$ cat config.mk
export PLATFORM = asap7
export DESIGN_NAME = ipv4_header_builder
export DESIGN_NICKNAME = d
export VERILOG_FILES = /design/src/rtl/ipv4_pkg.sv /design/src/rtl/ipv4_checksum.sv /design/src/rtl/ipv4_header_builder.sv
export SDC_FILE = /design/constraint.sdc
export NUM_CORES = 1
export LEC_CHECK = 0
export ABC_AREA = 0
export BUFFER_PORTS_ARGS = -buffer_cell BUFx2_ASAP7_75t_R
export CAP_MARGIN = 0
export CORE_MARGIN = 1
export CORE_UTILIZATION = 30
export CORNER = TC
export CTS_BUF_LIST = BUFx8_ASAP7_75t_R
export CTS_CLUSTER_DIAMETER = 25
export CTS_CLUSTER_SIZE = 25
export DETAILED_ROUTE_END_ITERATION = 8
export RECOVER_POWER = 25
export SLEW_MARGIN = 20
export SYNTH_ARGS = -nofsm -noshare
export SYNTH_HDL_FRONTEND = slang
export SYNTH_HIERARCHICAL = 1
export SYNTH_MINIMUM_KEEP_SIZE = 0
export SYNTH_SLANG_ARGS = --single-unit
$ cat constraint.sdc
# times in ps, capacitances in fF
create_clock -name clk -period 440 [get_ports clk]
set_input_delay 44 -clock clk [delete_from_list [all_inputs] [get_ports clk]]
set_output_delay 44 -clock clk [all_outputs]
set_load 0.5 [all_outputs]
$ cat src/rtl/ipv4_pkg.sv
// ipv4_pkg: state encoding, IPv4 header constants and the checksum fold helper
package ipv4_pkg;
  typedef enum logic [2:0] {IDLE, CSUM, HDR0, HDR1, HDR2, PAYLOAD, TAIL} state_e;
  localparam logic [3:0]  IPV4_VERSION   = 4'd4;
  localparam logic [3:0]  IPV4_MIN_IHL   = 4'd5;
  localparam logic [15:0] IPV4_HDR_BYTES = 16'd20;
  localparam logic [15:0] IPV4_FLAGS_DF  = 16'h4000;
  function automatic logic [15:0] ipv4_csum_fold(input logic [19:0] sum);
    logic [16:0] s1;
    logic [15:0] s2;
    s1 = {1'b0, sum[15:0]} + {13'd0, sum[19:16]};
    s2 = s1[15:0] + {15'd0, s1[16]};
    return s2;
  endfunction
endpackage

$ cat src/rtl/ipv4_checksum.sv
// ipv4_checksum: one's-complement sum of ten 16-bit header words, result registered when en is high
module ipv4_checksum
  import ipv4_pkg::*;
(
  input  logic         clk,
  input  logic         rst_n,
  input  logic         en,
  input  logic [159:0] words,
  output logic [15:0]  csum
);
  logic [19:0] sum;
  logic [15:0] csum_q, csum_d;
  always_comb begin
    sum = '0;
    for (int i = 0; i < 10; i++) sum = sum + {4'd0, words[i*16 +: 16]};
    csum_d = en ? ~ipv4_csum_fold(sum) : csum_q;
  end
  always_ff @(posedge clk or negedge rst_n)
    if (!rst_n) csum_q <= '0;
    else csum_q <= csum_d;
  assign csum = csum_q;
endmodule

$ cat src/rtl/ipv4_header_builder.sv
// ipv4_header_builder: prepends a 20-byte IPv4 header to an L4 payload stream.
// Define IPV4_HDR_CSUM_EN to compute the header checksum (adds one CSUM cycle).
module ipv4_header_builder
  import ipv4_pkg::*;
#(
  parameter int          DATA_WIDTH = 64,
  parameter logic [7:0]  TTL        = 8'd64,
  parameter logic [7:0]  TOS        = 8'd0,
  parameter logic [15:0] ID_INIT    = 16'd0,
  localparam int         IW         = $clog2(DATA_WIDTH/8+1)
) (
  input  logic                  clk,
  input  logic                  rst_n,
  input  logic                  hdr_valid_in,
  output logic                  hdr_ready_out,
  input  logic [31:0]           src_ip,
  input  logic [31:0]           dst_ip,
  input  logic [7:0]            protocol,
  input  logic [15:0]           payload_len,
  input  logic [DATA_WIDTH-1:0] tdata_in,
  input  logic [IW-1:0]         idx_in,
  input  logic                  data_valid_in,
  input  logic                  last_flag_in,
  output logic                  payload_ready_out,
  output logic [DATA_WIDTH-1:0] tdata_out,
  output logic [IW-1:0]         idx_out,
  output logic                  data_valid_out,
  output logic                  last_flag_out,
  input  logic                  ready_in
);
`ifdef IPV4_HDR_CSUM_EN
  localparam state_e FIRST = CSUM;
`else
  localparam state_e FIRST = HDR0;
`endif
  state_e                state_q, state_d;
  logic [31:0]           src_q, src_d, dst_q, dst_d, res_q, res_d;
  logic [7:0]            proto_q, proto_d;
  logic [15:0]           len_q, len_d, id_q, id_d;
  logic [IW-1:0]         tail_q, tail_d, idx_q, idx_d;
  logic [DATA_WIDTH-1:0] tdata_q, tdata_d;
  logic                  valid_q, valid_d, last_q, last_d, hdr_rdy_q, hdr_rdy_d;
  logic                  adv, hs, zero, take, fin, split;
  logic [15:0]           tot_len, csum;
  logic [63:0]           beat0, beat1;
  logic [31:0]           hdr_tail;
  assign adv               = !valid_q || ready_in;
  assign hdr_ready_out     = hdr_rdy_q;
  assign hs                = hdr_valid_in && hdr_ready_out;
  assign zero              = state_q == HDR2 && len_q == '0;
  assign payload_ready_out = ((state_q == HDR2 && !zero) || state_q == PAYLOAD) && adv;
  assign take              = payload_ready_out && data_valid_in;
  assign fin               = take && last_flag_in && idx_in <= IW'(4);
  assign split             = take && last_flag_in && idx_in > IW'(4);
  assign tot_len           = len_q + IPV4_HDR_BYTES;
  assign beat0    = {IPV4_FLAGS_DF[7:0], IPV4_FLAGS_DF[15:8], id_q[7:0], id_q[15:8],
                     tot_len[7:0], tot_len[15:8], TOS, IPV4_VERSION, IPV4_MIN_IHL};
  assign beat1    = {src_q[7:0], src_q[15:8], src_q[23:16], src_q[31:24],
                     csum[7:0], csum[15:8], proto_q, TTL};
  assign hdr_tail = {dst_q[7:0], dst_q[15:8], dst_q[23:16], dst_q[31:24]};
`ifdef IPV4_HDR_CSUM_EN
  ipv4_checksum u_csum (
    .clk   (clk),
    .rst_n (rst_n),
    .en    (state_q == CSUM),
    .words ({IPV4_VERSION, IPV4_MIN_IHL, TOS, tot_len, id_q, IPV4_FLAGS_DF,
             TTL, proto_q, 16'd0, src_q, dst_q}),
    .csum  (csum)
  );
`else
  assign csum = 16'h0000;
`endif
  always_ff @(posedge clk or negedge rst_n)
    if (!rst_n) begin
      state_q   <= IDLE;
      src_q     <= '0;
      dst_q     <= '0;
      proto_q   <= '0;
      len_q     <= '0;
      id_q      <= ID_INIT;
      res_q     <= '0;
      tail_q    <= '0;
      tdata_q   <= '0;
      idx_q     <= '0;
      valid_q   <= 1'b0;
      last_q    <= 1'b0;
      hdr_rdy_q <= 1'b0;
    end else begin
      state_q   <= state_d;
      src_q     <= src_d;
      dst_q     <= dst_d;
      proto_q   <= proto_d;
      len_q     <= len_d;
      id_q      <= id_d;
      res_q     <= res_d;
      tail_q    <= tail_d;
      tdata_q   <= tdata_d;
      idx_q     <= idx_d;
      valid_q   <= valid_d;
      last_q    <= last_d;
      hdr_rdy_q <= hdr_rdy_d;
    end
  always_comb begin
    state_d = state_q;
    case (state_q)
      IDLE:          state_d = hs ? FIRST : IDLE;
      CSUM:          state_d = HDR0;
      HDR0:          state_d = adv ? HDR1 : HDR0;
      HDR1:          state_d = adv ? HDR2 : HDR1;
      HDR2, PAYLOAD: state_d = (zero && adv) || fin ? IDLE : split ? TAIL : take ? PAYLOAD : state_q;
      TAIL:          state_d = adv ? IDLE : TAIL;
      default:       state_d = IDLE;
    endcase
  end
  // Output stage: header beats, then payload shifted up by four lanes behind the residual
  always_comb begin
    hdr_rdy_d = state_d == IDLE;
    id_d      = state_q == HDR2 && state_d != HDR2 ? id_q + 16'd1 : id_q;
    src_d     = hs ? src_ip : src_q;
    dst_d     = hs ? dst_ip : dst_q;
    proto_d   = hs ? protocol : proto_q;
    len_d     = hs ? payload_len : len_q;
    res_d     = take ? tdata_in[63:32] : res_q;
    tail_d    = split ? idx_in - IW'(4) : tail_q;
    valid_d   = adv ? (state_q inside {HDR0, HDR1, TAIL}) || zero || take : valid_q;
    last_d    = adv ? state_q == TAIL || zero || fin : last_q;
    idx_d     = !adv ? idx_q : state_q == TAIL ? tail_q : zero ? IW'(4) :
                fin ? idx_in + IW'(4) : IW'(8);
    tdata_d   = !adv ? tdata_q : state_q == HDR0 ? beat0 : state_q == HDR1 ? beat1 :
                state_q == TAIL ? {32'd0, res_q} :
                state_q == HDR2 ? {zero ? 32'd0 : tdata_in[31:0], hdr_tail} :
                {tdata_in[31:0], res_q};
  end
  assign tdata_out      = tdata_q;
  assign idx_out        = idx_q;
  assign data_valid_out = valid_q;
  assign last_flag_out  = last_q;
endmodule
==> impl_metrics.csv, run 1 <==
group,metric,value,unit
floorplanning,die_w,24.4,um
power,p_int,1770,uW
synthesis,synth-main-ff-cell,"DFFASRHQNx1",
synthesis,yosysMostFrequentCell,"DFFASRHQNx1",
synthesis,ys_types,38,
placement,dp_slack,39.0,ps
synthesis,synth_largest_area_cell,"DFFASRHQNx1",
timing,relSlewSlack,11.5,%
routing,wire_per_inst,2.14,um
grt,track_usage,7.96,%
timing,setup_viol,0,
clock_tree,cts_buffers,12,
grt,top_usage_layer,"M2",
routing,num_vias,12000,
routing,ant_nets,0,
power,ir_drop,3.66,mV
min_path,min_path_type,"in -> reg",
floorplanning,die-area,597,um^2
routing,initialDrtViolationCount,353,
timing,finalHoldViolCount,0,
synthesis,yosys-top-cells-count,"DFFASRHQNx1 (214), AO21x1 (157), NOR2x1 (128)",
floorplanning,boundaryPins,234,
cells_and_area,diodes,0,
grt,m3_usage,16.3,%
clock_tree,clkTransAtPathRegs,28,ps
synthesis,synth_area,151,um^2
grt,grt_max_degree,155,
setup_path,cp-end-kind,"flop",
synthesis,synthTopCellsByArea,"DFFASRHQNx1 (54%), AO21x1 (9.1%), NOR2x1 (7.4%), INVx1 (3.2%), BUFx2 (3.1%)",
cells_and_area,seqCellArea,81.1,um^2
power,clockPowerShare,10.1,%
setup_path,crit_required,503,ps
floorplanning,row_count,82,
timing,slew_viol_final,0,
placement,place_congestion,0.592,
setup_path,critPathLaunchType,"flop",
routing,drcViolationCount,0,
clock_tree,postCtsHoldBufs,297,
grt,grt-ovfl-total,0,
run_status,outcome,"completed",
setup_path,rrSetupSlack,23,ps
synthesis,synth_top_area_share,53.7,%
timing,post-route-period-util,94.9,%
clock_tree,cts_setup_buffers,0,
power,p_leak,0.131,uW
grt,grt_use_m4,2.21,%
routing,viasPerCell,6.45,
power,seq_power_share,41.9,%
clock_tree,cts_htree_levels,1,
grt,grt_pass1_vias,11400,
cells_and_area,syn_to_final_growth,36.3,%
timing,fin_skew,5.94,ps
timing,fmax,2400,MHz
floorplanning,core,496,um^2
synthesis,async_reset_ff_share,100,%
timing,worstMarginPinSlew,283,ps
power,pwr-share-comb,48.0,%
clock_tree,clk_latency,81,ps
synthesis,syn_avg_cell_area,0.157,um^2
flow_run,drv_cap,0,
power,power_switching,1050,uW
timing,finalSetupTns,0,ps
setup_path,cp.arrival,481,ps
cells_and_area,multi_input_area,60.0,um^2
power,power.density,13700,nW/um^2
floorplanning,die_y,24.4,um
synthesis,yosysSeqAreaShare,53.7,%
clock_tree,cts_tree,"built",
synthesis,yosysWarnings,32,
clock_tree,clk_path_buf_depth,3,
clock_tree,clockRootBuffer,"BUFx8",
setup_path,worstPathMaxFanout,68,
clock_tree,ctsResizeCount,0,
power,switching_share,37.1,%
grt,grt_pass1_wl,6060,um
clock_tree,cts_num_sinks,214,
cells_and_area,final_layout_size_suffix_gt1_share,39.5,%
cells_and_area,nets,1855,
floorplanning,start_util,30.4,%
cells_and_area,nFillCells,2372,
grt,grtUsagem2,18.6,%
routing,wl,3980,um
routing,first_pass_iters,4,
synthesis,ys_ff_latch,214,
placement,hpwl,2740,um
timing,period_needed,417,ps
synthesis,synth_cells,963,
timing,worst_slack,22.6,ps
timing,rsz0062_at_grt,"false",
placement,port_buffers,233,
setup_path,setup.worst_path.class,"reg -> reg",
[registers in the layout, summed over array words and instances (netlist names)]
register / flops
hdr_ready_out: 1
proto_q: 8
dst_q: 32
id_q: 16
state_q: 3
data_valid_out: 1
tail_q: 4
idx_out: 4
src_q: 32
tdata_out: 64
len_q: 16
last_flag_out: 1
res_q: 32
[through the flow]
stage | hold WS (ps) | instance area, um^2 | total power (uW) | std cells | utilization, %
3_5_place_dp | 48.8 | 180 | 2500 | 1540 | 36.4
5_1_grt | 1.24 | 206 | 2940 | 1857 | 41.5
3_3_place_gp | 48.1 | 180 | 2490 | 1540 | 36.4
2_1_floorplan | 22.8 | 160 | 2190 | 1176 | -
4_1_cts | 0.522 | 205 | 2820 | 1851 | 41.3
6_report | 6.47 | 206 | 2820 | 1857 | 41.5
[critical path: stages (launching register included)]
cell         delay [ps]
DFFASRHQNx1          67
INVx1                15
AND2x2               27
BUFx3                43
BUFx10               44
BUFx24               41
BUFx24               42
NOR2x1               27
AO21x1               21
[per-layer routing]
| metal | routed length (um) | vias to the layer above |
|---|---|---|
| M7 | 0 | - |
| M6 | 0 | 0 |
| M5 | 144 | 0 |
| M4 | 389 | 140 |
| M3 | 1890 | 738 |
| M2 | 1550 | 6628 |
| M1 | - | 4480 |
[worst paths after layout]
check | depth (start not counted) | to | startpoint
worst max-delay path | 8 | dst_q[17]$_DFFE_PN0P_ | hdr_ready_out$_DFF_PN0_
worst min-delay path | 4 | tail_q[2]$_DFFE_PN0P_ | idx_in[2]
worst max register to register | 8 | dst_q[17]$_DFFE_PN0P_ | hdr_ready_out$_DFF_PN0_
worst min register to register | 1 | tdata_out[57]$_DFFE_PN0P_ | tdata_out[57]$_DFFE_PN0P_
max in group asynchronous | 6 | src_q[27]$_DFFE_PN0P_ | rst_n
min in group asynchronous | 4 | res_q[4]$_DFFE_PN0P_ | rst_n
[cell usage in the layout (no fill, tap or decap), types with 4 or more instances in the layout]
| cell | count |
|---|---|
| AND2x2 | 28 |
| AND3x1 | 10 |
| AND4x1 | 5 |
| AO21x1 | 157 |
| AO221x1 | 19 |
| AO22x1 | 15 |
| AO32x1 | 11 |
| AOI21x1 | 7 |
| AOI221x1 | 14 |
| AOI22x1 | 16 |
| BUFx2 | 536 |
| BUFx3 | 28 |
| BUFx8 | 13 |
| DFFASRHQNx1 | 214 |
| INVx1 | 111 |
| NAND2x1 | 31 |
| NOR2x1 | 128 |
| OA211x2 | 6 |
| OA21x2 | 18 |
| OAI21x1 | 12 |
| OAI22x1 | 26 |
| OR2x2 | 11 |
| OR3x1 | 17 |
| OR4x1 | 4 |
| TIEHIx1 | 214 |
| XNOR2x2 | 4 |
| XOR2x1 | 6 |
| XOR2x2 | 9 |
[area by class of cell]
cell class | instances | share of cell area (%)
clock buffer | 13 | 1.10
clock inverter | 1 | 0.156
inverter | 112 | 2.39
multi-input combinational | 570 | 29.2
sequential | 214 | 39.4
tap | 164 | 2.32
tie | 214 | 4.55
timing repair buffer | 569 | 20.9
[kinds of logic (layout without fill, tap and decap cells)]
kind of cell	Yosys count	after routing	synth area share (%)
flops	214	214	53.7
xor+xnor	20	20	2.19
buf+inv	178	695	6.53
simple gates	241	241	14.4
compound gates	309	309	23.1
other cells	1	214	0.0290
[power groups by stage]
stage | combinational, uW | clock, uW | sequential (uW)
6_report | 1350 | 285 | 1180
5_1_grt | 1430 | 305 | 1200
4_1_cts | 1350 | 292 | 1180
3_5_place_dp | 1300 | 0 | 1200
3_3_place_gp | 1290 | 0 | 1200
2_1_floorplan | 1010 | 0 | 1180
Power figures use the tool's default switching activity.
==> inputs of run 2 (changes only) <==
--- a/config.mk
+++ b/config.mk
@@ -8,7 +8,7 @@
 export ABC_AREA = 0
 export BUFFER_PORTS_ARGS = -buffer_cell BUFx2_ASAP7_75t_R
 export CAP_MARGIN = 0
-export CORE_MARGIN = 1
+export CORE_MARGIN = 1.5
 export CORE_UTILIZATION = 30
 export CORNER = TC
 export CTS_BUF_LIST = BUFx8_ASAP7_75t_R
==> run 2 against run 1 <==
- sequential share of layout area up 0.21 points
- via count is 0.37% higher
- flip-flop and latch count unchanged
- the run now ends with max-capacitance violations, max-slew violations unresolved
- non-clock buffer count is 3 lower
- sequential power barely moved
- setup slack better by 12 ps
- first-iteration DRC count is 23% lower
- largest power group unchanged
- maximum frequency grew 2.9%
- clock power is 1% lower
==> impl_metrics.csv, run 2 (synthesis gave the netlist of run 1 again) <==
group,metric,value,unit
setup_path,critPathLaunchType,"flop",
floorplanning,boundaryPins,234,
run_status,outcome,"finished with violations",
floorplanning,core,496,um^2
clock_tree,postCtsHoldBufs,295,
setup_path,path_delay_family,"simple AND/OR/NAND/NOR gates",
timing,slew_viol_final,107,
power,power.density,13700,nW/um^2
flow_run,drv_cap,1,
min_path,min_path_type,"in -> reg",
timing,worstMarginPinSlew,524,ps
timing,finalHoldViolCount,0,
floorplanning,die_y,25.4,um
routing,wl,4040,um
power,ir_drop,3.35,mV
clock_tree,clk_path_buf_depth,3,
setup_path,setup.worst_path.class,"reg -> reg",
routing,initialDrtViolationCount,271,
cells_and_area,largest_register_ffs,64,
floorplanning,die-area,647,um^2
clock_tree,cts_tree,"built",
floorplanning,start_util,30.4,%
clock_tree,cts_buffers,12,
placement,place_congestion,0.578,
setup_path,crit_required,517,ps
placement,place_inst,1541,
timing,post-route-period-util,92.2,%
setup_path,cp.arrival,483,ps
routing,first_pass_iters,4,
placement,port_buffers,233,
clock_tree,cts_setup_buffers,0,
cells_and_area,layout_common_cells,"BUFx2 (534), DFFASRHQNx1 (214), TIEHIx1 (214)",
timing,rsz0062_at_grt,"false",
run_status,failed_checks,"max-capacitance violations, max-slew violations",
cells_and_area,diodes,0,
clock_tree,clk_latency,80,ps
cells_and_area,syn_to_final_growth,35.6,%
grt,grt_pass1_wl,6140,um
setup_path,cp-end-kind,"flop",
cells_and_area,nets,1852,
timing,setup_viol,0,
grt,grt-ovfl-total,0,
routing,wire_per_inst,2.18,um
power,p_leak,0.129,uW
grt,track_usage,7.34,%
timing,fin_skew,5.37,ps
grt,grt_max_degree,107,
timing,period_needed,406,ps
timing,relSlewSlack,-63.9,%
timing,finalSetupTns,0,ps
routing,ant_nets,0,
grt,grt_pass1_vias,11200,
floorplanning,die_w,25.4,um
routing,viasPerCell,6.49,
routing,drcViolationCount,0,
placement,hpwl,2830,um
clock_tree,cts_htree_levels,1,
cells_and_area,final_layout_size_suffix_gt1_share,39.3,%
timing,fmax,2470,MHz
setup_path,cp_slowest_cell,"DFFASRHQNx1",
routing,num_vias,12000,
setup_path,cp_cell_sequence,"INVx1 -> AND4x1 -> AO21x1 -> OR3x1 -> OA31x2 -> NAND3x1 -> BUFx3 -> OR4x1 -> XOR2x1",
clock_tree,clockRootBuffer,"BUFx8",
clock_tree,cts_num_sinks,214,
setup_path,worstPathMaxFanout,9,
setup_path,cp_num_buf_inv,2,
cells_and_area,final_cells,1854,
cells_and_area,layout_commonest_cell,"BUFx2",
clock_tree,clkTransAtPathRegs,27,ps
setup_path,slowest_delay,94,ps
floorplanning,row_count,82,
==> run 2: cell types whose count changed in the layout (fill, tap and decap cells not counted), sizes merged <==
cell | before | now
BUF | 582 | 579
==> run 2: area by class of cell <==
type | instances | area [um^2]
well taps | 164 | 4.78
flip-flops and latches | 214 | 81.1
clock inverters | 1 | 0.321
clock buffers | 13 | 2.27
fillers | 2393 | 291
inverters | 112 | 4.91
multi-input cells | 570 | 60.0
repair buffers | 566 | 42.0
tie cells | 214 | 9.36
==> run 2: through the flow <==
stage,utilization [%],setup WS [ps],cell area (um^2),total power (uW),hold slack [ps]
after floorplan,-,48.7,160,2190,22.8
after global placement,36.4,42.6,181,2490,53.6
after detailed placement,36.4,36.6,181,2500,53.4
after CTS,41.3,39.4,205,2830,0.239
after global routing,41.3,23.4,205,2930,0.621
final,41.3,34.3,205,2810,6.20
==> run 2: layer usage <==
metal | vias to the layer above | global-route usage (%) | wire [um]
M7 | - | 0.0347 | 2
M6 | 2 | 0 | 0
M5 | 2 | 1.55 | 140
M4 | 134 | 2.26 | 412
M3 | 729 | 14.8 | 1920
M2 | 6690 | 17.2 | 1560
M1 | 4473 | - | -
==> run 2: path summary, 6_finish.rpt <==
kind                                           start                         to  slack [ps]  cells after the start
max                             state_q[1]$_DFF_PN0_       id_q[14]$_DFFE_PN0P_          34                      9
min                                        idx_in[2]      tail_q[2]$_DFFE_PN0P_           6                      4
max reg2reg                     state_q[1]$_DFF_PN0_       id_q[14]$_DFFE_PN0P_          34                      9
min reg2reg                tdata_out[61]$_DFFE_PN0P_  tdata_out[61]$_DFFE_PN0P_          56                      1
max in group asynchronous                      rst_n  tdata_out[37]$_DFFE_PN0P_         210                      4
min in group asynchronous                      rst_n       res_q[7]$_DFFE_PN0P_          56                      4
==> run 2: tightest hold or removal path, stage by stage <==
cell	delay [ps]
BUFx2	15
BUFx2	21
NAND2x1	9
OA21x2	15
==> run 2: report_power, final <==
part	internal, uW	total, uW	switching, uW	leakage (uW)
clock	105	281	176	0.00331
combinational	688	1350	661	0.0881
sequential	975	1180	203	0.0372
==> inputs of run 3 (changes only) <==
--- a/config.mk
+++ b/config.mk
@@ -11,7 +11,6 @@
 export CORE_MARGIN = 1.5
 export CORE_UTILIZATION = 30
 export CORNER = TC
-export CTS_BUF_LIST = BUFx8_ASAP7_75t_R
 export CTS_CLUSTER_DIAMETER = 25
 export CTS_CLUSTER_SIZE = 25
 export DETAILED_ROUTE_END_ITERATION = 8
==> run 3 against run 2 <==
- the flow still finishes with violations (max-capacitance violations, max-slew violations)
- routed wire length unchanged
- cell count down 1.5%
- clock skew up 2.0 ps
- core utilization down 0.10 points
- total power up 3.3%
- register-to-register slack about the same
- cell area down 0.25%
- flip-flop and latch count unchanged
- first-iteration DRC count up 0.37%
- via count down 1.1%
- critical path depth unchanged
- critical path type unchanged
- critical endpoint unchanged
==> impl_metrics.csv, run 3 (synthesis gave the netlist of run 1 again) <==
group,metric,value,unit
clock_tree,cts_tree,"built",
cells_and_area,syn_to_final_growth,35.2,%
power,ir_drop,3.70,mV
clock_tree,cts_num_sinks,214,
placement,port_buffers,233,
routing,wl_m3,1920,um
floorplanning,row_count,82,
clock_tree,cts_buffers,12,
setup_path,critPathLaunchType,"flop",
timing,rsz0062_at_grt,"false",
clock_tree,clk_path_buf_depth,3,
run_status,failed_checks,"max-capacitance violations, max-slew violations",
timing,period_needed,405,ps
grt,track_usage,7.31,%
timing,fin_skew,7.40,ps
routing,initialDrtViolationCount,272,
floorplanning,start_util,30.4,%
grt,grt_pass1_wl,6090,um
clock_tree,clk_latency,81,ps
timing,finalHoldViolCount,0,
clock_tree,postCtsHoldBufs,257,
timing,slew_viol_final,107,
setup_path,setup.worst_path.class,"reg -> reg",
routing,wire_per_inst,2.21,um
floorplanning,boundaryPins,234,
floorplanning,die-area,647,um^2
clock_tree,cts_htree_levels,1,
floorplanning,core,496,um^2
routing,ant_nets,0,
placement,place_inst,1541,
cells_and_area,final_cells,1827,
setup_path,cp.arrival,481,ps
min_path,min_path_type,"in -> reg",
setup_path,rr_startpoint,"state_q[1]$_DFF_PN0_",
timing,relSlewSlack,-59.4,%
routing,wl,4040,um
placement,hpwl,2830,um
clock_tree,clkTransAtPathRegs,19,ps
timing,worstMarginPinSlew,510,ps
power,p_leak,0.129,uW
grt,grt_max_degree,107,
cells_and_area,nets,1825,
cells_and_area,seqCellArea,81.1,um^2
flow_run,drv_cap,1,
setup_path,worstPathMaxFanout,9,
cells_and_area,largest_register_ffs,64,
min_path,min-delay-start,"src_ip[26]",
setup_path,crit_path_start,"state_q[1]$_DFF_PN0_",
clock_tree,clockRootBuffer,"BUFx8",
timing,setup_viol,0,
routing,num_vias,11900,
timing,post-route-period-util,92.1,%
floorplanning,die_w,25.4,um
cells_and_area,diodes,0,
cells_and_area,final_layout_size_suffix_gt1_share,38.4,%
cells_and_area,nFillCells,2359,
setup_path,crit_required,515,ps
routing,viasPerCell,6.51,
floorplanning,die_y,25.4,um
cells_and_area,multi_input_area,60.0,um^2
routing,m4_length,417,um
routing,drcViolationCount,0,
routing,wl_m2,1560,um
clock_tree,cts_setup_buffers,0,
cells_and_area,layout_commonest_cell,"BUFx2",
timing,fmax,2470,MHz
grt,grt_pass1_vias,11000,
power,power.density,14200,nW/um^2
cells_and_area,layout_common_cells,"BUFx2 (507), DFFASRHQNx1 (214), TIEHIx1 (214)",
timing,finalSetupTns,0,ps
placement,place_congestion,0.578,
routing,first_pass_iters,4,
run_status,outcome,"finished with violations",
grt,grt-ovfl-total,0,
setup_path,cp-end-kind,"flop",
## run 3: changes by cell type in the layout (fill, tap and decap cells not counted)
cell     before  now
BUFx16f       0   10
BUFx2       534  507
BUFx8        13    3
## run 3: per-stage QoR
| step | instance area (um^2) | util (%) | total power (uW) | hold slack [ps] | setup WS [ps] |
|---|---|---|---|---|---|
| floorplan | 160 | - | 2190 | 22.8 | 48.7 |
| finish | 204 | 41.2 | 2900 | 1.84 | 34.8 |
| global route | 204 | 41.2 | 3020 | -0.0679 | 22.6 |
| global placement | 181 | 36.4 | 2490 | 53.6 | 42.6 |
| CTS | 204 | 41.0 | 2920 | 0.0684 | 38.2 |
| detailed placement | 181 | 36.4 | 2500 | 53.4 | 36.6 |
## run 3: power breakdown
part	leakage, uW	internal [uW]	total [uW]	switching (uW)
sequential	0.0372	978	1180	203
combinational	0.0862	684	1340	660
clock	0.00604	182	374	192
## run 3: per-layer routing
| metal | track usage (%) | share of wire [%] |
|---|---|---|
| M2 | 17.1 | 39 |
| M3 | 14.8 | 47 |
| M4 | 2.19 | 10 |
| M5 | 1.58 | 3.6 |
| M6 | 0 | 0 |
| M7 | 0.0347 | 0.049 |
## run 3: cell type report
cell class | count | share of cell area (%)
Tap cell | 164 | 2.34
Clock inverter | 1 | 0.157
Multi-Input combinational cell | 570 | 29.4
Timing Repair Buffer | 539 | 19.6
Sequential cell | 214 | 39.7
Inverter | 112 | 2.41
Clock buffer | 13 | 1.83
Tie cell | 214 | 4.58
## run 3: path summary, 6_finish.rpt
kind,endpoint,slack (ps),cells after the start
min in group asynchronous,res_q[7]$_DFFE_PN0P_,57,4
max in group asynchronous,src_q[29]$_DFFE_PN0P_,207,4
max,id_q[14]$_DFFE_PN0P_,35,9
min reg2reg,tdata_out[58]$_DFFE_PN0P_,56,1
min,src_q[26]$_DFFE_PN0P_,2,3
max reg2reg,id_q[14]$_DFFE_PN0P_,35,9
## run 3: critical path, stage by stage, from the launching register on
cell,delay [ps]
DFFASRHQNx1,92
INVx1,48
AND4x1,43
AO21x1,19
OR3x1,23
OA31x2,41
NAND3x1,32
BUFx3,32
OR4x1,40
XOR2x1,27
